Note: the PDK is modified. The flow below ran on IHP SG13G2 with a modified .lib file, in which the cells' delays, pin capacitances and power were randomly rescaled. The results are therefore not those of the original IHP SG13G2. The other PDK files (.lef, .gds, wire RC) are unchanged.

==> src/rtl/seven_segment_scan.sv <==
// seven_segment_scan: time-multiplexed driver for NUM_DIGITS common-anode
// 7-segment digits sharing one active-low segment bus. Each digit shows one
// hex nibble. New values are staged on `load` and committed to the display
// only at a frame boundary, which is acknowledged by a one-clock `loaded`
// pulse. Individual digits can blink. Every dwell starts with a few all-off
// clocks so that a previous digit cannot ghost onto the next one.
// Optional feature: define LEADING_ZERO_BLANK_EN to blank leading zero digits.
// Digit 0 always displays.
module seven_segment_scan #(
  parameter int NUM_DIGITS   = 2,
  parameter int SCAN_DIV     = 5,
  parameter int BLANK_CYCLES = 2,
  parameter int BLINK_BIT    = 12
) (
  input  logic                    int_osc,
  input  logic                    reset,
  input  logic [4*NUM_DIGITS-1:0] value,
  input  logic [NUM_DIGITS-1:0]   blink_en,
  input  logic                    load,
  output logic                    loaded,
  output logic [NUM_DIGITS-1:0]   anode,
  output logic [6:0]              seg
);

  localparam int IDX_W = (NUM_DIGITS > 1) ? $clog2(NUM_DIGITS) : 1;
  localparam logic [IDX_W-1:0]    LAST_IDX  = IDX_W'(NUM_DIGITS - 1);
  localparam logic [SCAN_DIV-1:0] PRESC_MAX = '1;
  localparam logic [SCAN_DIV-1:0] BLANK_END = SCAN_DIV'(BLANK_CYCLES - 1);

  localparam logic [0:0] ST_BLANK = 1'b0;
  localparam logic [0:0] ST_DRIVE = 1'b1;

  logic [SCAN_DIV-1:0]     presc_p0;
  logic [IDX_W-1:0]        idx_p0;
  logic [0:0]              state_p0;
  logic [BLINK_BIT:0]      blink_ctr;
  logic [4*NUM_DIGITS-1:0] staging_val, shadow_val;
  logic [NUM_DIGITS-1:0]   staging_blink, shadow_blink;
  logic                    pending;
  logic [NUM_DIGITS-1:0]   lz_blank;
  logic [3:0]              cur_nib;
  logic                    cur_blink, cur_lz, dark;
  logic [NUM_DIGITS-1:0]   anode_nxt, anode_p1;
  logic [6:0]              seg_nxt, seg_p1;
  logic                    loaded_p1;
  logic                    wrap, frame_end;

  // Active-low hex glyphs for the {g,f,e,d,c,b,a} bus.
  function automatic logic [6:0] hex7(input logic [3:0] n);
    case (n)
      4'h0: hex7 = 7'h40;  4'h1: hex7 = 7'h79;  4'h2: hex7 = 7'h24;  4'h3: hex7 = 7'h30;
      4'h4: hex7 = 7'h19;  4'h5: hex7 = 7'h12;  4'h6: hex7 = 7'h02;  4'h7: hex7 = 7'h78;
      4'h8: hex7 = 7'h00;  4'h9: hex7 = 7'h10;  4'hA: hex7 = 7'h08;  4'hB: hex7 = 7'h03;
      4'hC: hex7 = 7'h46;  4'hD: hex7 = 7'h21;  4'hE: hex7 = 7'h06;  default: hex7 = 7'h0E;
    endcase
  endfunction

  assign wrap      = (presc_p0 == PRESC_MAX);
  assign frame_end = wrap && (idx_p0 == LAST_IDX);

  // ---- stage p0: scan position (prescaler, digit index, dwell phase) ----
  // Prescaler paces each dwell; the digit index advances when it wraps.
  always_ff @(posedge int_osc or posedge reset) begin
    if (reset) begin
      presc_p0 <= '0;
      idx_p0   <= '0;
    end else begin
      presc_p0 <= presc_p0 + SCAN_DIV'(1);
      if (wrap) idx_p0 <= (idx_p0 == LAST_IDX) ? '0 : idx_p0 + IDX_W'(1);
    end
  end

  // Dwell FSM: blank for the first BLANK_CYCLES clocks, then drive until wrap.
  always_ff @(posedge int_osc or posedge reset) begin
    if (reset)                                          state_p0 <= ST_BLANK;
    else if (BLANK_CYCLES == 0)                         state_p0 <= ST_DRIVE;
    else if (state_p0 == ST_BLANK && presc_p0 == BLANK_END) state_p0 <= ST_DRIVE;
    else if (state_p0 == ST_DRIVE && wrap)              state_p0 <= ST_BLANK;
  end

  // Free-running blink phase counter; a load does not disturb it.
  always_ff @(posedge int_osc or posedge reset) begin
    if (reset) blink_ctr <= '0;
    else       blink_ctr <= blink_ctr + (BLINK_BIT+1)'(1);
  end

  // Staging/shadow handshake. A load that lands on the commit clock stays
  // pending, so the commit uses the older staging and the next frame commits again.
  always_ff @(posedge int_osc or posedge reset) begin
    if (reset) begin
      staging_val   <= '0;
      staging_blink <= '0;
      shadow_val    <= '0;
      shadow_blink  <= '0;
      pending       <= 1'b0;
      loaded_p1     <= 1'b0;
    end else begin
      loaded_p1 <= frame_end && pending;
      if (frame_end && pending) begin
        shadow_val   <= staging_val;
        shadow_blink <= staging_blink;
      end
      if (load) begin
        staging_val   <= value;
        staging_blink <= blink_en;
        pending       <= 1'b1;
      end else if (frame_end) begin
        pending <= 1'b0;
      end
    end
  end

`ifdef LEADING_ZERO_BLANK_EN
  // A digit is a leading zero when it and every more significant nibble are zero.
  always_comb begin
    logic all_zero;
    lz_blank = '0;
    all_zero = 1'b1;
    for (int d = NUM_DIGITS - 1; d >= 0; d--) begin
      all_zero = all_zero && (shadow_val[4*d +: 4] == 4'h0);
      if (d != 0) lz_blank[d] = all_zero;
    end
  end
`else
  assign lz_blank = '0;
`endif

  // Select the nibble and per-digit flags for the digit under scan.
  always_comb begin
    cur_nib   = 4'h0;
    cur_blink = 1'b0;
    cur_lz    = 1'b0;
    for (int d = 0; d < NUM_DIGITS; d++) begin
      if (idx_p0 == IDX_W'(d)) begin
        cur_nib   = shadow_val[4*d +: 4];
        cur_blink = shadow_blink[d];
        cur_lz    = lz_blank[d];
      end
    end
  end

  // Build the next pin values; any dark condition turns everything off.
  always_comb begin
    dark      = (state_p0 == ST_BLANK) || (cur_blink && blink_ctr[BLINK_BIT]) || cur_lz;
    anode_nxt = dark ? '1 : ~(NUM_DIGITS'(1) << idx_p0);
    seg_nxt   = dark ? 7'h7F : hex7(cur_nib);
  end

  // ---- stage p1: registered pins, glitch-free and one clock behind p0 ----
  // Output register; reset forces all digits off immediately.
  always_ff @(posedge int_osc or posedge reset) begin
    if (reset) begin
      anode_p1 <= '1;
      seg_p1   <= 7'h7F;
    end else begin
      anode_p1 <= anode_nxt;
      seg_p1   <= seg_nxt;
    end
  end

  assign anode  = anode_p1;
  assign seg    = seg_p1;
  assign loaded = loaded_p1;

endmodule

==> config.mk <==
export PLATFORM = ihp-sg13g2
export DESIGN_NAME = seven_segment_scan
export DESIGN_NICKNAME = d
export VERILOG_FILES = /design/src/rtl/seven_segment_scan.sv
export SDC_FILE = /design/constraint.sdc
export NUM_CORES = 1
export LEC_CHECK = 0
export BUFFER_PORTS_ARGS = -buffer_cell sg13g2_buf_2
export CORE_MARGIN = 20
export CORE_UTILIZATION = 61
export DETAILED_ROUTE_END_ITERATION = 12
export GPL_TIMING_DRIVEN = 0
export LIB_FILES = /design/modified/sg13g2_stdcell_typ_1p20V_25C.lib
export PLACE_DENSITY = 0.82
export SLEW_MARGIN = 25
export SYNTH_ARGS = -nofsm -noshare
export SYNTH_HDL_FRONTEND = slang
export SYNTH_SLANG_ARGS = --single-unit
==> constraint.sdc <==
create_clock -name int_osc -period 2.27 [get_ports int_osc]
set_clock_uncertainty 0.05 [all_clocks]
set_input_delay 0.227 -clock int_osc [delete_from_list [all_inputs] [get_ports int_osc]]
set_output_delay 0.227 -clock int_osc [all_outputs]
set_load 0.02 [all_outputs]
==> ihp-sg13g2_excerpts/config.mk <==
# From ihp-sg13g2/config.mk (excerpt)
# The design's config.mk overrides what is set with ?=.
export DONT_USE_CELLS += \
sg13g2_lgcp_1 \
sg13g2_sighold \
sg13g2_slgcp_1 \
sg13g2_dfrbp_2
export MIN_ROUTING_LAYER    ?= Metal2
export MAX_ROUTING_LAYER    ?= Metal5
==> ihp-sg13g2_excerpts/tech.lef <==
# From ihp-sg13g2/lef/sg13g2_tech.lef (excerpt)
LAYER Metal1
  TYPE ROUTING ;
  DIRECTION HORIZONTAL ;
  PITCH 0.42 ;
  WIDTH 0.16 ;
END Metal1
LAYER Metal2
  TYPE ROUTING ;
  DIRECTION VERTICAL ;
  PITCH 0.48 ;
  WIDTH 0.20 ;
END Metal2
LAYER Metal3
  TYPE ROUTING ;
  DIRECTION HORIZONTAL ;
  PITCH 0.42 ;
  WIDTH 0.20 ;
END Metal3
LAYER Metal4
  TYPE ROUTING ;
  DIRECTION VERTICAL ;
  PITCH 0.48 ;
  WIDTH 0.20 ;
END Metal4
LAYER Metal5
  TYPE ROUTING ;
  DIRECTION HORIZONTAL ;
  PITCH 0.42 ;
  WIDTH 0.20 ;
END Metal5
# From ihp-sg13g2/lef/sg13g2_stdcell.lef (excerpt)
SITE CoreSite
  CLASS CORE ;
  SIZE 0.48 BY 3.78 ;
END CoreSite
==> ihp-sg13g2_excerpts/setRC.tcl <==
# From ihp-sg13g2/setRC.tcl (excerpt)
# Resistance in kohm and capacitance in pF, per um of wire. Final timing uses extracted values instead.
set_layer_rc -layer Metal2 -resistance 2.53519E-03 -capacitance 1.69121E-04
set_layer_rc -layer Metal3 -resistance 1.54329E-03 -capacitance 1.82832E-04
set_layer_rc -layer Metal4 -resistance 6.31424E-04 -capacitance 1.66454E-04
set_layer_rc -layer Metal5 -resistance 6.84051E-04 -capacitance 8.57431E-05
set_wire_rc -signal -resistance 2.07259E-03 -capacitance 1.73072E-04
set_wire_rc -clock -resistance 2.48603E-03 -capacitance 1.44812E-04
==> ihp-sg13g2_excerpts/modified/cells.lib <==
/* Modified .lib (not the original IHP SG13G2 values) */
/* Excerpt of the modified library that the flow read. Cells: for some kinds of gate, the type with
   the most instances after synthesis of the first run. Some cells of the worst setup path after
   synthesis of the first run are included. Delay tables are given for some arcs of that path, cut
   to the rows and columns near its slews and loads. Where several tables fit an arc's edges, the
   slowest sets its delay; tables that set no delay on this path are left out. Further tables are
   examples, with their first few index points only. Everything else is left out. */
/* /design/modified/sg13g2_stdcell_typ_1p20V_25C.lib (modified) */
library (sg13g2_stdcell_typ_1p20V_25C) {
  delay_model : table_lookup;
  capacitive_load_unit (1,pf);
  leakage_power_unit : "1pW";
  time_unit : "1ns";
  voltage_unit : "1V";
  nom_voltage : 1.2;
  power_lut_template (POWER_7x7ds1) {
    variable_1 : input_transition_time;
    variable_2 : total_output_net_capacitance;
  }
  lu_table_template (TIMING_DELAY_7x7ds1) {
    variable_1 : input_net_transition;
    variable_2 : total_output_net_capacitance;
  }
  power_lut_template (passive_POWER_7x1ds1) {
    variable_1 : input_transition_time;
  }
  cell (sg13g2_a221oi_1) {
    area : 14.5152;
    cell_leakage_power : 249.412;
    pin (Y) {
      direction : "output";
      function : "!((A1*A2)+(B1*B2)+C1)";
      timing () {
        related_pin : "A1";
        timing_sense : negative_unate;
        timing_type : combinational;
        cell_rise (TIMING_DELAY_7x7ds1) {
          index_1 ("0.0186, 0.0966");
          index_2 ("0.001, 0.0234, 0.039");
          values ( \
            "0.146302, 0.42107, 0.609542", \
            "0.185138, 0.462786, 0.651727" \
          );
        }
      }
    }
    pin (A1) {
      direction : "input";
      capacitance : 0.00326321;
      rise_capacitance : 0.00323537;
      fall_capacitance : 0.00329104;
    }
    pin (A2) {
      direction : "input";
      capacitance : 0.00330272;
      rise_capacitance : 0.00335584;
      fall_capacitance : 0.00324961;
    }
    pin (B1) {
      direction : "input";
      capacitance : 0.00321698;
      rise_capacitance : 0.00320783;
      fall_capacitance : 0.00322614;
    }
    pin (B2) {
      direction : "input";
      capacitance : 0.00332265;
      rise_capacitance : 0.00339378;
      fall_capacitance : 0.00325153;
    }
    pin (C1) {
      direction : "input";
      capacitance : 0.00314149;
      rise_capacitance : 0.00322671;
      fall_capacitance : 0.00305627;
    }
  }
  cell (sg13g2_and4_1) {
    area : 14.5152;
    cell_leakage_power : 223.306;
    pin (X) {
      direction : "output";
      function : "(A*B*C*D)";
      timing () {
        related_pin : "A";
        timing_sense : positive_unate;
        timing_type : combinational;
        cell_rise (TIMING_DELAY_7x7ds1) {
          index_1 ("0.0186, 0.0966");
          index_2 ("0.001, 0.0234, 0.039");
          values ( \
            "0.0933021, 0.161253, 0.198619", \
            "0.117965, 0.186479, 0.223778" \
          );
        }
      }
    }
    pin (A) {
      direction : "input";
      capacitance : 0.00315179;
      rise_capacitance : 0.00313401;
      fall_capacitance : 0.00316958;
    }
    pin (B) {
      direction : "input";
      capacitance : 0.0033194;
      rise_capacitance : 0.00336525;
      fall_capacitance : 0.00327354;
    }
    pin (C) {
      direction : "input";
      capacitance : 0.00331328;
      rise_capacitance : 0.00337151;
      fall_capacitance : 0.00325506;
    }
    pin (D) {
      direction : "input";
      capacitance : 0.00332387;
      rise_capacitance : 0.00339465;
      fall_capacitance : 0.00325307;
    }
  }
  cell (sg13g2_buf_4) {
    area : 14.5152;
    cell_leakage_power : 684.829;
    pin (X) {
      direction : "output";
      function : "A";
      timing () {
        related_pin : "A";
        timing_sense : positive_unate;
        timing_type : combinational;
        cell_rise (TIMING_DELAY_7x7ds1) {
          index_1 ("0.0186, 0.0966, 0.174");
          index_2 ("0.001, 0.0936, 0.156");
          values ( \
            "0.0694454, 0.143543, 0.186684", \
            "0.110311, 0.185567, 0.228484", \
            "0.139228, 0.216907, 0.259659" \
          );
        }
      }
    }
    pin (A) {
      direction : "input";
      capacitance : 0.00418343;
      rise_capacitance : 0.0043609;
      fall_capacitance : 0.00400597;
    }
  }
  cell (sg13g2_dfrbpq_1) {
    area : 48.9888;
    cell_leakage_power : 898.508;
    pin (Q) {
      direction : "output";
      function : "IQ";
      timing () {
        related_pin : "CLK";
        timing_sense : non_unate;
        timing_type : rising_edge;
        cell_rise (TIMING_DELAY_7x7ds1) {
          index_1 ("0.0186, 0.0966");
          index_2 ("0.001, 0.0234");
          values ( \
            "0.132865, 0.188323", \
            "0.164801, 0.220747" \
          );
        }
      }
    }
    pin (CLK) {
      direction : "input";
      capacitance : 0.00368367;
      rise_capacitance : 0.00394924;
      fall_capacitance : 0.00337385;
      internal_power () {
        rise_power (passive_POWER_7x1ds1) {
          index_1 ("0.0186, 0.0966");
          values ( \
            "0.0133666, 0.0128992" \
          );
        }
      }
    }
    pin (D) {
      direction : "input";
      capacitance : 0.00188809;
      rise_capacitance : 0.00187467;
      fall_capacitance : 0.00190153;
    }
    pin (RESET_B) {
      direction : "input";
      capacitance : 0.00676526;
      rise_capacitance : 0.00677846;
      fall_capacitance : 0.00675425;
    }
    ff (IQ,IQN) {
      clear : "RESET_B'";
      clocked_on : "CLK";
      next_state : "D";
    }
  }
  cell (sg13g2_inv_1) {
    area : 5.4432;
    cell_leakage_power : 126.006;
    pin (Y) {
      direction : "output";
      function : "!(A)";
      timing () {
        related_pin : "A";
        timing_sense : negative_unate;
        timing_type : combinational;
        cell_rise (TIMING_DELAY_7x7ds1) {
          index_1 ("0.0186, 0.0966");
          index_2 ("0.001, 0.0234");
          values ( \
            "0.0154235, 0.0636727", \
            "0.0298751, 0.0955342" \
          );
        }
      }
    }
    pin (A) {
      direction : "input";
      capacitance : 0.00358431;
      rise_capacitance : 0.003649;
      fall_capacitance : 0.00351964;
    }
  }
  cell (sg13g2_mux2_1) {
    area : 18.144;
    cell_leakage_power : 342.411;
    pin (X) {
      direction : "output";
      function : "(!S*A0)+(S*A1)";
      timing () {
        related_pin : "A0";
        timing_sense : positive_unate;
        timing_type : combinational;
        cell_rise (TIMING_DELAY_7x7ds1) {
          index_1 ("0.0186, 0.0966, 0.174");
          index_2 ("0.001, 0.0234, 0.039");
          values ( \
            "0.074652, 0.141382, 0.183326", \
            "0.108209, 0.175254, 0.217289", \
            "0.131045, 0.198933, 0.241104" \
          );
        }
      }
      internal_power () {
        related_pin : "S";
        rise_power (POWER_7x7ds1) {
          index_1 ("0.0186, 0.0966");
          index_2 ("0.001, 0.0234, 0.039");
          values ( \
            "0.00662604, 0.00690388, 0.00692396", \
            "0.00655936, 0.00682311, 0.00686574" \
          );
        }
      }
    }
    pin (A0) {
      direction : "input";
      capacitance : 0.00358691;
      rise_capacitance : 0.00364168;
      fall_capacitance : 0.00353212;
    }
    pin (A1) {
      direction : "input";
      capacitance : 0.00372115;
      rise_capacitance : 0.0037757;
      fall_capacitance : 0.00366659;
    }
    pin (S) {
      direction : "input";
      capacitance : 0.0065149;
      rise_capacitance : 0.0065746;
      fall_capacitance : 0.0064552;
    }
  }
  cell (sg13g2_nand2_1) {
    area : 7.2576;
    cell_leakage_power : 100.745;
    pin (Y) {
      direction : "output";
      function : "!(A*B)";
    }
    pin (A) {
      direction : "input";
      capacitance : 0.00383829;
      rise_capacitance : 0.00389376;
      fall_capacitance : 0.00378281;
    }
    pin (B) {
      direction : "input";
      capacitance : 0.0039609;
      rise_capacitance : 0.00411772;
      fall_capacitance : 0.00380407;
    }
  }
  cell (sg13g2_nand3_1) {
    area : 9.072;
    pin (Y) {
      direction : "output";
      function : "!(A*B*C)";
      timing () {
        related_pin : "C";
        timing_sense : negative_unate;
        timing_type : combinational;
        cell_fall (TIMING_DELAY_7x7ds1) {
          index_1 ("0.174, 0.3294");
          index_2 ("0.001, 0.0234");
          values ( \
            "0.10788, 0.270198", \
            "0.133109, 0.319063" \
          );
        }
      }
    }
    pin (A) {
      direction : "input";
      capacitance : 0.00383009;
      rise_capacitance : 0.00387793;
      fall_capacitance : 0.00378225;
    }
    pin (B) {
      direction : "input";
      capacitance : 0.00400262;
      rise_capacitance : 0.00414283;
      fall_capacitance : 0.00386241;
    }
    pin (C) {
      direction : "input";
      capacitance : 0.0039623;
      rise_capacitance : 0.00412333;
      fall_capacitance : 0.00380126;
    }
  }
  cell (sg13g2_nand4_1) {
    area : 10.8864;
    pin (Y) {
      direction : "output";
      function : "!(A*B*C*D)";
      timing () {
        related_pin : "A";
        timing_sense : negative_unate;
        timing_type : combinational;
        cell_fall (TIMING_DELAY_7x7ds1) {
          index_1 ("0.0186, 0.0966");
          index_2 ("0.001, 0.0234");
          values ( \
            "0.0617136, 0.255107", \
            "0.0899465, 0.291061" \
          );
        }
      }
    }
    pin (A) {
      direction : "input";
      capacitance : 0.00381847;
      rise_capacitance : 0.00386029;
      fall_capacitance : 0.00377664;
    }
    pin (B) {
      direction : "input";
      capacitance : 0.00400375;
      rise_capacitance : 0.00413228;
      fall_capacitance : 0.00387521;
    }
    pin (C) {
      direction : "input";
      capacitance : 0.00402866;
      rise_capacitance : 0.0041741;
      fall_capacitance : 0.00388323;
    }
    pin (D) {
      direction : "input";
      capacitance : 0.00398912;
      rise_capacitance : 0.00415129;
      fall_capacitance : 0.00382697;
    }
  }
  cell (sg13g2_nor2_1) {
    area : 7.2576;
    cell_leakage_power : 182.432;
    pin (Y) {
      direction : "output";
      function : "!(A+B)";
      timing () {
        related_pin : "B";
        timing_sense : negative_unate;
        timing_type : combinational;
        cell_rise (TIMING_DELAY_7x7ds1) {
          index_1 ("0.174, 0.3294, 0.6408");
          index_2 ("0.001, 0.0234");
          values ( \
            "0.100357, 0.335758", \
            "0.124302, 0.41871", \
            "0.156538, 0.543376" \
          );
        }
      }
    }
    pin (A) {
      direction : "input";
      capacitance : 0.00416573;
      rise_capacitance : 0.00412669;
      fall_capacitance : 0.00420478;
    }
    pin (B) {
      direction : "input";
      capacitance : 0.00399911;
      rise_capacitance : 0.00410009;
      fall_capacitance : 0.00389812;
    }
  }
  cell (sg13g2_o21ai_1) {
    area : 9.072;
    cell_leakage_power : 198.825;
    pin (Y) {
      direction : "output";
      function : "!((A1+A2)*B1)";
      timing () {
        related_pin : "A1";
        timing_sense : negative_unate;
        timing_type : combinational;
        cell_rise (TIMING_DELAY_7x7ds1) {
          index_1 ("0.0186, 0.0966, 0.174");
          index_2 ("0.001, 0.0234");
          values ( \
            "0.0922413, 0.308605", \
            "0.131581, 0.353324", \
            "0.15716, 0.391596" \
          );
        }
      }
    }
    pin (A1) {
      direction : "input";
      capacitance : 0.00424815;
      rise_capacitance : 0.00436487;
      fall_capacitance : 0.00413144;
    }
    pin (A2) {
      direction : "input";
      capacitance : 0.00420916;
      rise_capacitance : 0.0044447;
      fall_capacitance : 0.00397361;
    }
    pin (B1) {
      direction : "input";
      capacitance : 0.00404413;
      rise_capacitance : 0.00415752;
      fall_capacitance : 0.00393075;
    }
  }
  cell (sg13g2_or2_1) {
    area : 9.072;
    cell_leakage_power : 148.215;
    pin (X) {
      direction : "output";
      function : "(A+B)";
      timing () {
        related_pin : "A";
        timing_sense : positive_unate;
        timing_type : combinational;
        cell_rise (TIMING_DELAY_7x7ds1) {
          index_1 ("0.0186, 0.0966");
          index_2 ("0.001, 0.0234, 0.039");
          values ( \
            "0.0428387, 0.0929792, 0.125988", \
            "0.0710831, 0.121621, 0.154671" \
          );
        }
      }
    }
    pin (A) {
      direction : "input";
      capacitance : 0.00246875;
      rise_capacitance : 0.0024593;
      fall_capacitance : 0.00247819;
    }
    pin (B) {
      direction : "input";
      capacitance : 0.00229712;
      rise_capacitance : 0.00234896;
      fall_capacitance : 0.00224527;
    }
  }
  cell (sg13g2_xnor2_1) {
    area : 14.5152;
    cell_leakage_power : 370.057;
    pin (Y) {
      direction : "output";
      function : "!(A^B)";
      timing () {
        related_pin : "B";
        timing_sense : positive_unate;
        timing_type : combinational;
        when : "A";
        cell_fall (TIMING_DELAY_7x7ds1) {
          index_1 ("0.0186, 0.0966");
          index_2 ("0.001, 0.0234");
          values ( \
            "0.100716, 0.228466", \
            "0.145541, 0.276669" \
          );
        }
      }
      internal_power () {
        related_pin : "B";
        rise_power (POWER_7x7ds1) {
          index_1 ("0.0186, 0.0966, 0.174");
          index_2 ("0.001, 0.0234, 0.039");
          values ( \
            "0.00731829, 0.00728787, 0.00712184", \
            "0.00700807, 0.00715311, 0.00711787", \
            "0.00701321, 0.00716594, 0.00711534" \
          );
        }
      }
    }
    pin (A) {
      direction : "input";
      capacitance : 0.00584666;
      rise_capacitance : 0.00588118;
      fall_capacitance : 0.00581214;
    }
    pin (B) {
      direction : "input";
      capacitance : 0.00529184;
      rise_capacitance : 0.00531399;
      fall_capacitance : 0.00526969;
    }
  }
}
# results with the modified .lib
# After elaboration in Yosys (flattened, before gate mapping)
# Memory sizes are Yosys's and may differ from the RTL's.
# Cells that the tools add are included.
[op_classes] muxes=9 n_bitwise=2 add_sub_neg=3 shift=1 eq_ne=2 n_reduce_logical=8
[op_table] cell="$add A13 B1 Y13 const B" n=1
[op_table] cell="$mux W7" n=1
[op_table] cell="$mux W1" n=6
[op_table] cell="$add A5 B1 Y5 const B" n=1
[op_table] cell="$eq A5 B1 Y1 const B" n=1
[op_table] cell="$eq A5 B5 Y1 const B" n=1
[op_table] cell="$logic_and A1 B1 Y1" n=5
[op_table] cell="$mux W4" n=1
[op_table] cell="$reduce_bool A2 Y1" n=2
[op_table] cell="$mux W2" n=1
[op_table] cell="$not A2 Y2" n=1
[op_table] cell="$shl A1 B1 Y2 const A" n=1
[op_table] cell="$add A1 B1 Y1 const B" n=1
[op_table] cell="$logic_or A1 B1 Y1" n=1
[op_table] cell="$not A1 Y1" n=1
[word_totals] romBits=112 output_inout_bits=10 wordCells=38 memories=1 ff_bits=51
[memory_table] memory="(no name shown)" words=16 width=7 read_ports=1 rd_ports_with_merged_regs=0 write_ports=0 line_no="50" text="case (n)"

# Longest topological paths before layout
# Gate-level depths: netlist of the first run.
[depth] depth_word=4 depth_mapped=6 ltp_nobuf=4

# Least setup slack after synthesis of the first run
# Ideal clock, no wire load.
[synth_timing] kind="register -> register" startpoint="register blink_ctr[0]" endpoint="register blink_ctr[7]" arrival_time_ns=1.016 path_slack_ns=1.095 n_path_buf=0 setup_ns=0.109 period_less_slack_ns=1.175 stages_incl_launch_ff=5 cell_sequence="dfrbpq_1 nand4_1 nor2_1 nand3_1 xnor2_1"
[synth_between] elab_chain_len=1
[synth_lines] item="start, declared" line_no="36" text="logic [BLINK_BIT:0] blink_ctr;"
[synth_lines] item="start signal, assigned" line_no="84" text="else blink_ctr <= blink_ctr + (BLINK_BIT+1)'(1);"
[synth_lines] item="$add A13 B1 Y13" line_no="84"
# No other way between the ends.
# A chain may end at the register's enable or synchronous reset.

# Worst setup path after layout of the first run
[layout_timing] startpoint="register idx_p0" endpoint="register seg_p1[5] (netlist: seg[5])"
[layout_between] elab_chain_len=4 word_cells_on_any_way=6
[layout_lines] item="start, declared" line_no="34" text="logic [IDX_W-1:0] idx_p0;"
[layout_lines] item="start signal, assigned" line_no="69" text="if (wrap) idx_p0 <= (idx_p0 == LAST_IDX) ? '0 : idx_p0 + IDX_W'(1);"
[layout_lines] item="parallel branches: the longest is 3 deep, another holds $mem_v2 Z16 W7"
[layout_lines] item="$mux W7 (*)" line_no="146" text="seg_nxt = dark ? 7'h7F : hex7(cur_nib);"
[layout_lines] item="end signal, assigned" line_no="157" text="seg_p1 <= seg_nxt;"
[layout_lines] item="end, declared" line_no="44" text="logic [6:0] seg_nxt, seg_p1;"
# Every way passes the cells marked *.

# Use of the excerpt's cells after synthesis of the first run
[synth_cell_usage] lib_cell="dfrbpq_1" n=51 area_um2=2498.4
[synth_cell_usage] lib_cell="mux2_1" n=25 area_um2=453.6
[synth_cell_usage] lib_cell="inv_1" n=18 area_um2=98.0
[synth_cell_usage] lib_cell="xnor2_1" n=13 area_um2=188.7
[synth_cell_usage] lib_cell="nand2_1" n=10 area_um2=72.6
[synth_cell_usage] lib_cell="nor2_1" n=8 area_um2=58.1
[synth_cell_usage] lib_cell="a221oi_1" n=6 area_um2=87.1
[synth_cell_usage] lib_cell="nand3_1" n=6 area_um2=54.4
[synth_cell_usage] lib_cell="o21ai_1" n=6 area_um2=54.4
[synth_cell_usage] lib_cell="nand4_1" n=5 area_um2=54.4
[synth_cell_usage] lib_cell="buf_4" n=4 area_um2=58.1
[synth_cell_usage] lib_cell="and4_1" n=1 area_um2=14.5
[synth_cell_usage] lib_cell="or2_1" n=1 area_um2=9.1
[synth_cell_usage] lib_cell="types not in the excerpt (11)" n=21 area_um2=234.0
[synth_cell_usage] lib_cell="total" n=175 area_um2=3935.4

# Slew, load and delay along the worst setup path after synthesis of the first run
# Ideal clock, no wire load.
[synth_launch] kind="register -> register" launch_clk_at_ns=0.0000
[synth_arcs] lib_cell="dfrbpq_1" pins="CLK -> Q" edges="rise -> rise" input_transition_ns=0.0000 fanout=5 load_pF=0.0213 cell_delay_ns=0.1755 t_out_ns=0.1755
[synth_arcs] lib_cell="nand4_1" pins="A -> Y" edges="rise -> fall" input_transition_ns=0.0809 fanout=4 load_pF=0.0214 cell_delay_ns=0.2657 t_out_ns=0.4411
[synth_arcs] lib_cell="nor2_1" pins="B -> Y" edges="fall -> rise" input_transition_ns=0.2851 fanout=3 load_pF=0.0137 cell_delay_ns=0.2744 t_out_ns=0.7156
[synth_arcs] lib_cell="nand3_1" pins="C -> Y" edges="rise -> fall" input_transition_ns=0.2407 fanout=1 load_pF=0.0053 cell_delay_ns=0.1516 t_out_ns=0.8671
[synth_arcs] lib_cell="xnor2_1" pins="B -> Y" edges="fall -> fall" input_transition_ns=0.0935 fanout=1 load_pF=0.0019 cell_delay_ns=0.1490 t_out_ns=1.0162
[synth_path_end] arrival_time_ns=1.0162 required_ns=2.1111 path_slack_ns=1.0950

# results with the modified .lib
==> metrics, run 1 <==
FF+latch count, synth=51; Die ar.=14480 sq um; clock buffer depth=2; Final setup viols=0; Max-Cap Viols=0; period utilisation layout=73.59%; Worst path max stage delay=0.24 ns; Metal3 routed WL=2.328 mm; Synth Cell Area=3935 sq um; drt first pass iters=4; Hold Path Class=in -> reg; Crit Reg-Reg Endpoint=seg[5]; largest net degree at the start of global routing=9; Diodes inserted=0; Area contributors post-synth=dfrbpq_1 (63%), mux2_1 (12%), xnor2_1 (4.8%); crit path max-delay cell type=nor2_1; sink of the worst hold path=staging_blink[0]; first-pass GRT wire length=9.223 mm; PwrDens=430.8 nW/um^2; CP Cell Sequence=buf_4 > buf_1 > mux2_1 > buf_4 > buf_1 > nor2_1 > o21ai_1 > a221oi_1; Die H=120.3 um; max-slew violation count=0; Fin. Hold Viols=0; n_taps=0; cts hold-fix bufs=0; RSZ-0062 raised after global routing=false; peak supply drop=4.847 mV; post-route setup TNS=0 ns; status=finished clean; Commonest cells post-synth=dfrbpq_1 (51), mux2_1 (25), inv_1 (18), xnor2_1 (13), nand2_1 (10); Placer Congestion=0.5173; max-fanout violation count=0; # fillers=253; Cells after Synth=175; Via density=5.982; CTS tree=built; source of the worst hold timing path=blink_en[0]; yosys warns=1; setup bufs post-CTS=0; placed cell area=4251 sq um; Syn Nets=188; Design Power=1899 uW; H-Tree Depth=3; reg-to-reg startpoint=idx_p0; CP required=2.32 ns; worst reg2reg setup slack=0.60 ns; Final Critical Period=1.671 ns; ANT nets after route=0; average cell area after synthesis=22.49 sq um; kind of end point of the critical path=flop; relative slew slack=87.01%; CTS Buf Count=9; Peak Freq=598.6 MHz; GRT Resource Usage Total=5.911%; Non-Filler Instances=227; Metal2 Wirelength=3.106 mm; Buf/Inv on CP=4; clock sinks=51; hold path cells=2; Cell variety after synth=24; die width=120.3 um; clk root buf=buf_4; gr ovfl total=0; Core ar.=6060 sq um; post-synth top area share=63.49%; Post-Route WL=5.536 mm; cell family with most CP delay=buffers and inverters; final core occ=72.75%; Setup crit start kind=flop; top-count cell post-synth=dfrbpq_1; Buffers on Ports=22; Ports=23; NumNets Final=237; hpwl dp=4.294 mm; layout cell share with drive strength beyond 1=16.30%; std cell rows=20; DR WL/cell=24.39 um; sequential fraction of the synthesis area=63.49%; Resize count post-CTS=0; Metal4 WL post-DR=101 um; Initial Util=64.94%; worst-path maximum fanout=8; vias in the first global route=1439; Main synth FF type=dfrbpq_1; Worst Tran Pin Value=0.3258 ns; worst path arrival time=1.72 ns; Layout area overhead=12.03%; r2r worst-path depth=8; drt initial violations=64; antenna violations before repair=0; CTS clk-pin slew, worst paths=0.05 ns; drc violations=0; placed cell count=213; DR vias=1358; Crit Path Class=reg -> reg; Leak=0.2167 uW; Yosys top cell by area=dfrbpq_1; cell area after layout=4409 sq um; Worst-Skew Late Latency=0.23 ns
routing by layer:
metal	track usage, %	share of wire (%)	up-vias
Metal2	16.04	56	610
Metal3	8.564	42	16
Metal4	0	1.8	0
Metal1	-	-	732
Metal5	0	0	-
cell usage in the layout, fill, tap and decap left out:
master    netlist  routed
and2_1          1       1
nor4_1          1       1
dfrbpq_1       51      51
xor2_1          6       6
nand3_1         6       6
a22oi_1         2       2
and4_1          1       1
o21ai_1         6       6
nor2b_1         4       4
nand4_1         5       5
buf_2           1      23
nor2_2          1       1
xnor2_1        13      13
mux2_1         25      25
or2_1           1       1
inv_1          18      23
nor2_1          8       8
a221oi_1        6       6
buf_4           4      13
nand2_1        10      10
a21o_1          1       1
buf_1           2      18
nor3_1          1       1
nand3b_1        1       1
metrics by stage:
step	worst slack (ns)	hold WS, ns
2_1_floorplan	0.9536	0.1868
3_5_place_dp	0.6257	0.2044
6_report	0.5995	0.1213
3_3_place_gp	0.7415	0.1980
4_1_cts	0.6092	0.1077
5_1_grt	0.4859	0.09298
power by group:
group / internal, uW / switching [uW] / total [uW]
registers: 1440 / 6.91 / 1440
clock network: 190 / 226 / 415
logic: 17.7 / 22.3 / 40.0
total: 1640 / 255 / 1900
sequential cells by signal, indices dropped and copies added, names as in the netlist:
name           flops
pending            1
shadow_blink       2
staging_val        8
presc_p0           5
loaded             1
idx_p0             1
staging_blink      2
anode              2
shadow_val         8
blink_ctr         13
seg                7
state_p0           1
worst max path at each step:
stage / from / endpoint / slack [ns] / depth (start not counted)
floorplan: reset / anode[0] / 0.95 / 1
global placement: reset / seg[0] / 0.74 / 2
detailed placement: idx_p0 / seg[5] / 0.63 / 8
CTS: idx_p0 / seg[5] / 0.61 / 8
global route: idx_p0 / seg[5] / 0.49 / 8
finish: idx_p0 / seg[5] / 0.60 / 8
cell type report:
class,count,area (sq um),area share [%]
Sequential cell,51,2498,56.67
Multi-Input combinational cell,99,1257,28.52
Timing Repair Buffer,38,315.7,7.161
Clock buffer,9,130.6,2.963
Inverter,18,97.98,2.222
Buffer,7,81.65,1.852
Clock inverter,5,27.22,0.6173
cell families (layout without fill, tap and decap cells):
logic type      Yosys count  after routing  share of synthesized area [%]
compound gates           15             15                          4.470
xor+xnor                 19             19                          7.008
buf+inv                  25             77                          4.564
flops                    51             51                          63.49
mux                      25             25                          11.53
simple gates             40             40                          8.944
Power figures use the tool's default switching activity.
==> inputs of run 2 (changes only) <==
- ABC_AREA: not set -> 1
- CORE_UTILIZATION: 61 -> 57
- PLACE_DENSITY: 0.82 -> 0.76
- clock period: 2.27 -> 1.7 ns (I/O delays scaled with it)
# results with the modified .lib
==> run 2 against run 1 <==
Compared with the run above: worst hold slack worse by 0.053 ns; setup slack lost 0.49 ns; largest power group unchanged; wire length is 4.1% lower; global-route usage decreased by 0.78 points; register-to-register slack lost 0.49 ns; fmax rose by 4.9%; total power grew 33%; sequential share of layout area decreased by 1.2 points.
==> metrics, run 2 <==
average cell area after synthesis=17.99 sq um (-20%); DR vias=1494 (+10%); Die ar.=15440 sq um (+6.7%); post-route setup TNS=0 ns (unchanged); global routing usage on Metal4=0% (unchanged); GRT Resource Usage Total=5.134% (-0.78 points); Main synth FF type=dfrbpq_1; drt initial violations=38 (-41%); Metal3 Use GR=8.156% (-0.41 points); Worst path max stage delay=0.45 ns (+0.21 ns); kind of end point of the critical path=flop; vias in the first global route=1581 (+9.9%); yosys warns=1 (unchanged); Yosys top cell by area=dfrbpq_1; PwrDens=562.2 nW/um^2 (+31%); RSZ-0062 raised after global routing=false; die width=124.3 um (+3.3%); Crit Path Class=reg -> reg; n_taps=0 (unchanged); first-pass GRT wire length=8.949 mm (-3.0%); Final Critical Period=1.593 ns (-0.07746 ns); Final setup viols=0 (unchanged); post-synth top area share=61.72% (-1.8 points); Non-Filler Instances=275 (+21%); NumNets Final=285 (+20%); crit-path most repeated cell=nor3_1; Via density=5.433 (-9.2%); Max-Cap Viols=0 (unchanged); std cell rows=21 (+5.0%); gr ovfl total=0 (unchanged); Cell variety after synth=23 (-4.2%); FF+latch count, synth=51 (unchanged); period utilisation layout=93.71% (+20 points); clock buffer depth=2 (unchanged); Worst-Skew Late Latency=0.24 ns (about the same); Peak Freq=627.7 MHz (+4.9%); ANT nets after route=0 (unchanged); Initial Util=60.71% (-4.2 points); Most Used Layer, Global Route=Metal2; CP Cell Sequence=buf_16 > buf_1 > o21ai_1 > nand2_1 > nor3_1 > nor3_1; Ports=23 (unchanged); Fin. Hold Viols=0 (unchanged); crit path max-delay cell type=o21ai_1; max-fanout violation count=0 (unchanged); CTS Buf Count=9 (unchanged); H-Tree Depth=3 (unchanged); Placer Congestion=0.5011 (-3.1%); Buffers on Ports=22 (unchanged); Synth Cell Area=4048 sq um (+2.9%); relative slew slack=81.67% (-5.3 points); largest registers=blink_ctr: 13 flops, shadow_val: 8 flops, staging_val: 8 flops; Metal2 Wirelength=2.872 mm (-7.5%); Hold Path Class=in -> reg; CP required=1.78 ns (-0.54 ns); Commonest cells post-synth=dfrbpq_1 (51), inv_1 (46), nand2_1 (35), o21ai_1 (30), xnor2_1 (15); Metal4 WL post-DR=31 um (-69%); Setup crit start kind=flop; top-count cell post-synth=dfrbpq_1; placed cell count=261 (+23%); most frequent cells in the layout=inv_1 (51), dfrbpq_1 (51), nand2_1 (35); CTS clk-pin slew, worst paths=0.05 ns (about the same); max-slew violation count=0 (unchanged); DR WL/cell=19.30 um (-21%); max reg flops=13 (unchanged); hpwl dp=4.175 mm (-2.8%); peak supply drop=20.54 mV (+320%); Cells after Synth=225 (+29%); setup bufs post-CTS=0 (unchanged); drc violations=0 (unchanged); Area contributors post-synth=dfrbpq_1 (62%), o21ai_1 (6.7%), nand2_1 (6.3%); status=finished clean; Layout area overhead=11.34%; largest net degree at the start of global routing=9 (unchanged); drt first pass iters=4 (unchanged); Biggest register=blink_ctr; cts hold-fix bufs=0 (unchanged); CTS tree=built; layout cell share with drive strength beyond 1=15.27% (-1.0 points); Diodes inserted=0 (unchanged); Leak=0.2592 uW (+20%); Worst Tran Pin Value=0.4595 ns (+0.1337 ns); clock sinks=51 (unchanged); clk root buf=buf_4; worst path arrival time=1.67 ns (-0.05 ns); grt Metal2 use=12.98% (-3.1 points); worst-path maximum fanout=8 (unchanged); Syn Nets=238 (+27%); Die H=124.3 um (+3.3%); sequential fraction of the synthesis area=61.72% (-1.8 points); Metal3 routed WL=2.403 mm (+3.2%); Post-Route WL=5.308 mm (-4.1%); Resize count post-CTS=0 (unchanged); antenna violations before repair=0 (unchanged); Core ar.=6668 sq um (+10%)
[run 2: through the flow]
stage	hold slack (ns)	instance area, sq um	power, uW	util (%)	worst slack (ns)
2_1_floorplan	0.1687	4048	1985	-	0.4406
3_3_place_gp	0.1787	4248	2004	63.70	0.1795
3_5_place_dp	0.1805	4349	2011	65.22	0.1591
4_1_cts	0.05856	4507	2545	67.59	0.1517
5_1_grt	0.05143	4507	2586	67.59	0.003634
6_report	0.06826	4507	2534	67.59	0.1070
[run 2: layout make-up]
class / count / area [sq um]
Clock buffer: 9 / 130.6
Timing Repair Buffer: 36 / 301.2
Clock inverter: 5 / 27.22
Inverter: 47 / 257.6
Multi-Input combinational cell: 122 / 1203
Fill cell: 335 / 2161
Buffer: 5 / 88.91
Sequential cell: 51 / 2498
[run 2: critical path: cells and delay by family, from the launching register on]
family                 cells  cell delay [ns]
AOI/OAI and AO/OA          1             0.45
DFF                        1             0.19
buffers and inverters      2             0.24
and+or+nand+nor            3             0.56
[run 2: worst paths after layout]
check	startpoint	end	slack [ns]	depth (start not counted)
hold / removal	value[3]	staging_val[3]	0.07	3
hold reg to reg	blink_ctr[0]	blink_ctr[0]	0.19	1
setup / recovery	idx_p0	seg[1]	0.11	6
min in group asynchronous	reset	idx_p0	0.27	3
max in group asynchronous	reset	staging_val[1]	1.00	4
setup reg to reg	idx_p0	seg[1]	0.11	6
[run 2: layer usage]
metal   share of wire, %  vias up
Metal1                 -      839
Metal2                54      641
Metal3                45       14
Metal4              0.58        0
Metal5                 0        -
[run 2: cells by family (layout without fill, tap and decap cells)]
| logic type | after synthesis | in the layout | share of synthesized area [%] |
|---|---|---|---|
| and+or+nand+nor | 70 | 70 | 15.28 |
| muxes | 3 | 3 | 1.434 |
| buffers and inverters | 52 | 102 | 8.561 |
| xor gates and xnor gates | 15 | 15 | 5.379 |
| DFF | 51 | 51 | 61.72 |
| AOI/OAI and AO/OA | 34 | 34 | 7.620 |
[run 2: power breakdown]
part,switching [uW],internal [uW],total [uW]
registers,3.46,1920,1920
logic,40.7,20.9,61.6
clock network,298,253,551
==> inputs of run 3 (changes only) <==
- BUFFER_PORTS_ARGS: -buffer_cell sg13g2_buf_2 -> -buffer_cell sg13g2_buf_4
# results with the modified .lib
==> run 3 against run 2 <==
Compared with the run above: critical path depth did not move; largest power group unchanged; worst hold slack got worse by 0.0070 ns; register-to-register slack improved by 0.11 ns; largest cell class unchanged; via count fell by 2.1%; highest routed layer unchanged.
==> metrics, run 3 (synthesized netlist as in run 2, its figures left out) <==
Worst Tran Pin Value=0.2647 ns (-0.1948 ns); # fillers=301 (-10%); CTS Buf Count=9 (unchanged); Max-Cap Viols=0 (unchanged); Buffers on Ports=22 (unchanged); Peak Freq=675.8 MHz (+7.7%); Placer Congestion=0.4977 (-0.68%); Clock power frac=21.6% (about the same); area of all sequential standard cells=2498 sq um (unchanged); DR vias=1462 (-2.1%); first-pass GRT wire length=8.395 mm (-6.2%); NumNets Final=287 (+0.70%); Layout area overhead=14.70%; Fin. Hold Viols=0 (unchanged); max reg flops=13 (unchanged); clk root buf=buf_4; crit path max-delay cell type=mux2_1; n_taps=0 (unchanged); Int Power=2199 uW (+0.34%); CP Cell Sequence=buf_16 > buf_1 > mux2_1 > nor2_1 > nor3_1 > nor3_1; antenna violations before repair=0 (unchanged); post-route setup TNS=0 ns (unchanged); Worst-Skew Late Latency=0.24 ns (about the same); worst path arrival time=1.54 ns (-0.13 ns); clock sinks=51 (unchanged); PwrDens=546.7 nW/um^2 (-2.8%); max-fanout violation count=0 (unchanged); Logic pwr share=2.7% (+0.3 points); max-slew violation count=0 (unchanged); Via density=5.278 (-2.8%); die width=124.3 um (unchanged); Die ar.=15440 sq um (unchanged); final core occ=69.63% (+2.0 points); Metal2 Wirelength=2.659 mm (-7.4%); status=finished clean; worst-path maximum fanout=8 (unchanged); Post-Route WL=5.042 mm (-5.0%); Final Critical Period=1.480 ns (-0.1133 ns); Biggest register=blink_ctr; gr ovfl total=0 (unchanged); Core ar.=6668 sq um (unchanged); placed cell count=261 (unchanged); Initial Util=60.71% (unchanged); drt initial violations=19 (-50%); GRT Resource Usage Total=4.840% (-0.29 points); Crit Path Class=reg -> reg; std cell rows=21 (unchanged); Die H=124.3 um (unchanged); DR WL/cell=18.20 um (-5.7%); Hold Path Class=in -> reg; drt first pass iters=3 (-1); Sw Pwr=339.0 uW (-0.86%); vias in the first global route=1533 (-3.0%); Metal3 routed WL=2.347 mm (-2.3%); hpwl dp=3.937 mm (-5.7%); cts hold-fix bufs=0 (unchanged); relative slew slack=89.44% (+7.8 points); crit-path most repeated cell=nor3_1; ANT nets after route=0 (unchanged); CTS clk-pin slew, worst paths=0.05 ns (about the same); Final setup viols=0 (unchanged); largest registers=blink_ctr: 13 flops, shadow_val: 8 flops, staging_val: 8 flops; period utilisation layout=87.04% (-6.7 points); layout cell share with drive strength beyond 1=15.52% (+0.25 points); largest net degree at the start of global routing=9 (unchanged); Ports=23 (unchanged); Non-Filler Instances=277 (+0.73%); Setup crit start kind=flop; most frequent cells in the layout=inv_1 (51), dfrbpq_1 (51), nand2_1 (35); CTS tree=built; cell family with most CP delay=simple AND/OR/NAND/NOR gates; RSZ-0062 raised after global routing=false; Worst path max stage delay=0.26 ns (-0.19 ns); H-Tree Depth=3 (unchanged); Sequential Power Share=75.7% (about the same); CP required=1.76 ns (-0.02 ns); drc violations=0 (unchanged); peak supply drop=3.481 mV (-83%); Diodes inserted=0 (unchanged); Buf/Inv on CP=2 (unchanged); kind of end point of the critical path=flop; footprint of the multi-input gates=1203 sq um (unchanged); Metal4 WL post-DR=34 um (+9.7%); Leak=0.2589 uW (-0.13%); clock buffer depth=2 (unchanged); Sw Ratio=13.35% (-0.14 points)
run 3: cell types whose count changed in the layout (fill, tap and decap cells not counted):
cell	delta
buf_4	+22
buf_1	+1
buf_2	-21
run 3: repair_timing:
action | in CTS | in global routing
gates resized for setup | 0 | 0
endpoints found under the setup margin | 0 | 1
endpoints found under the hold margin | 0 | 0
setup buffers | 0 | 2
run 3: path summary, 6_finish.rpt:
path,from,to,slack [ns],depth (start not counted)
setup reg to reg,idx_p0,seg[1],0.22,6
setup / recovery,idx_p0,seg[1],0.22,6
hold / removal,blink_en[1],staging_blink[1],0.06,3
hold reg to reg,blink_ctr[0],blink_ctr[0],0.19,1
min in group asynchronous,reset,idx_p0,0.28,3
max in group asynchronous,reset,anode[0],1.00,4
run 3: power groups by stage:
| stage | combinational [uW] | sequential [uW] | clock, uW |
|---|---|---|---|
| floorplan | 35.4 | 1950 | 0 |
| global placement | 60.4 | 1950 | 0 |
| detailed placement | 69.0 | 1950 | 0 |
| CTS | 69.2 | 1920 | 563 |
| global route | 75.9 | 1920 | 600 |
| finish | 68.0 | 1920 | 549 |
run 3: area by class of cell:
class / count / share of cell area [%]
Sequential cell: 51 / 53.81
Multi-Input combinational cell: 122 / 25.91
Timing Repair Buffer: 38 / 9.418
Buffer: 5 / 1.915
Clock inverter: 5 / 0.5862
Clock buffer: 9 / 2.814
Inverter: 47 / 5.549
run 3: worst register-to-register path, stage delays in order, from the launching register on:
cell,delay [ns]
dfrbpq_1,0.20
buf_16,0.09
buf_1,0.18
mux2_1,0.26
nor2_1,0.26
nor3_1,0.15
nor3_1,0.17
run 3: layer usage:
layer / GRT usage (%) / vias up / part of all wire (%)
Metal4: 0 / 0 / 0.67
Metal5: 0 / - / 0
Metal3: 7.882 / 8 / 47
Metal1: - / 843 / -
Metal2: 11.98 / 611 / 53
run 3: per-stage QoR:
stage | instance area (sq um) | hold slack (ns) | setup slack [ns] | total power (uW)
floorplan | 4048 | 0.1687 | 0.4406 | 1985
global placement | 4367 | 0.1774 | 0.1820 | 2011
detailed placement | 4469 | 0.1841 | 0.1710 | 2017
CTS | 4627 | 0.05599 | 0.1520 | 2553
global route | 4643 | 0.05238 | 0.09317 | 2595
finish | 4643 | 0.06126 | 0.2203 | 2538
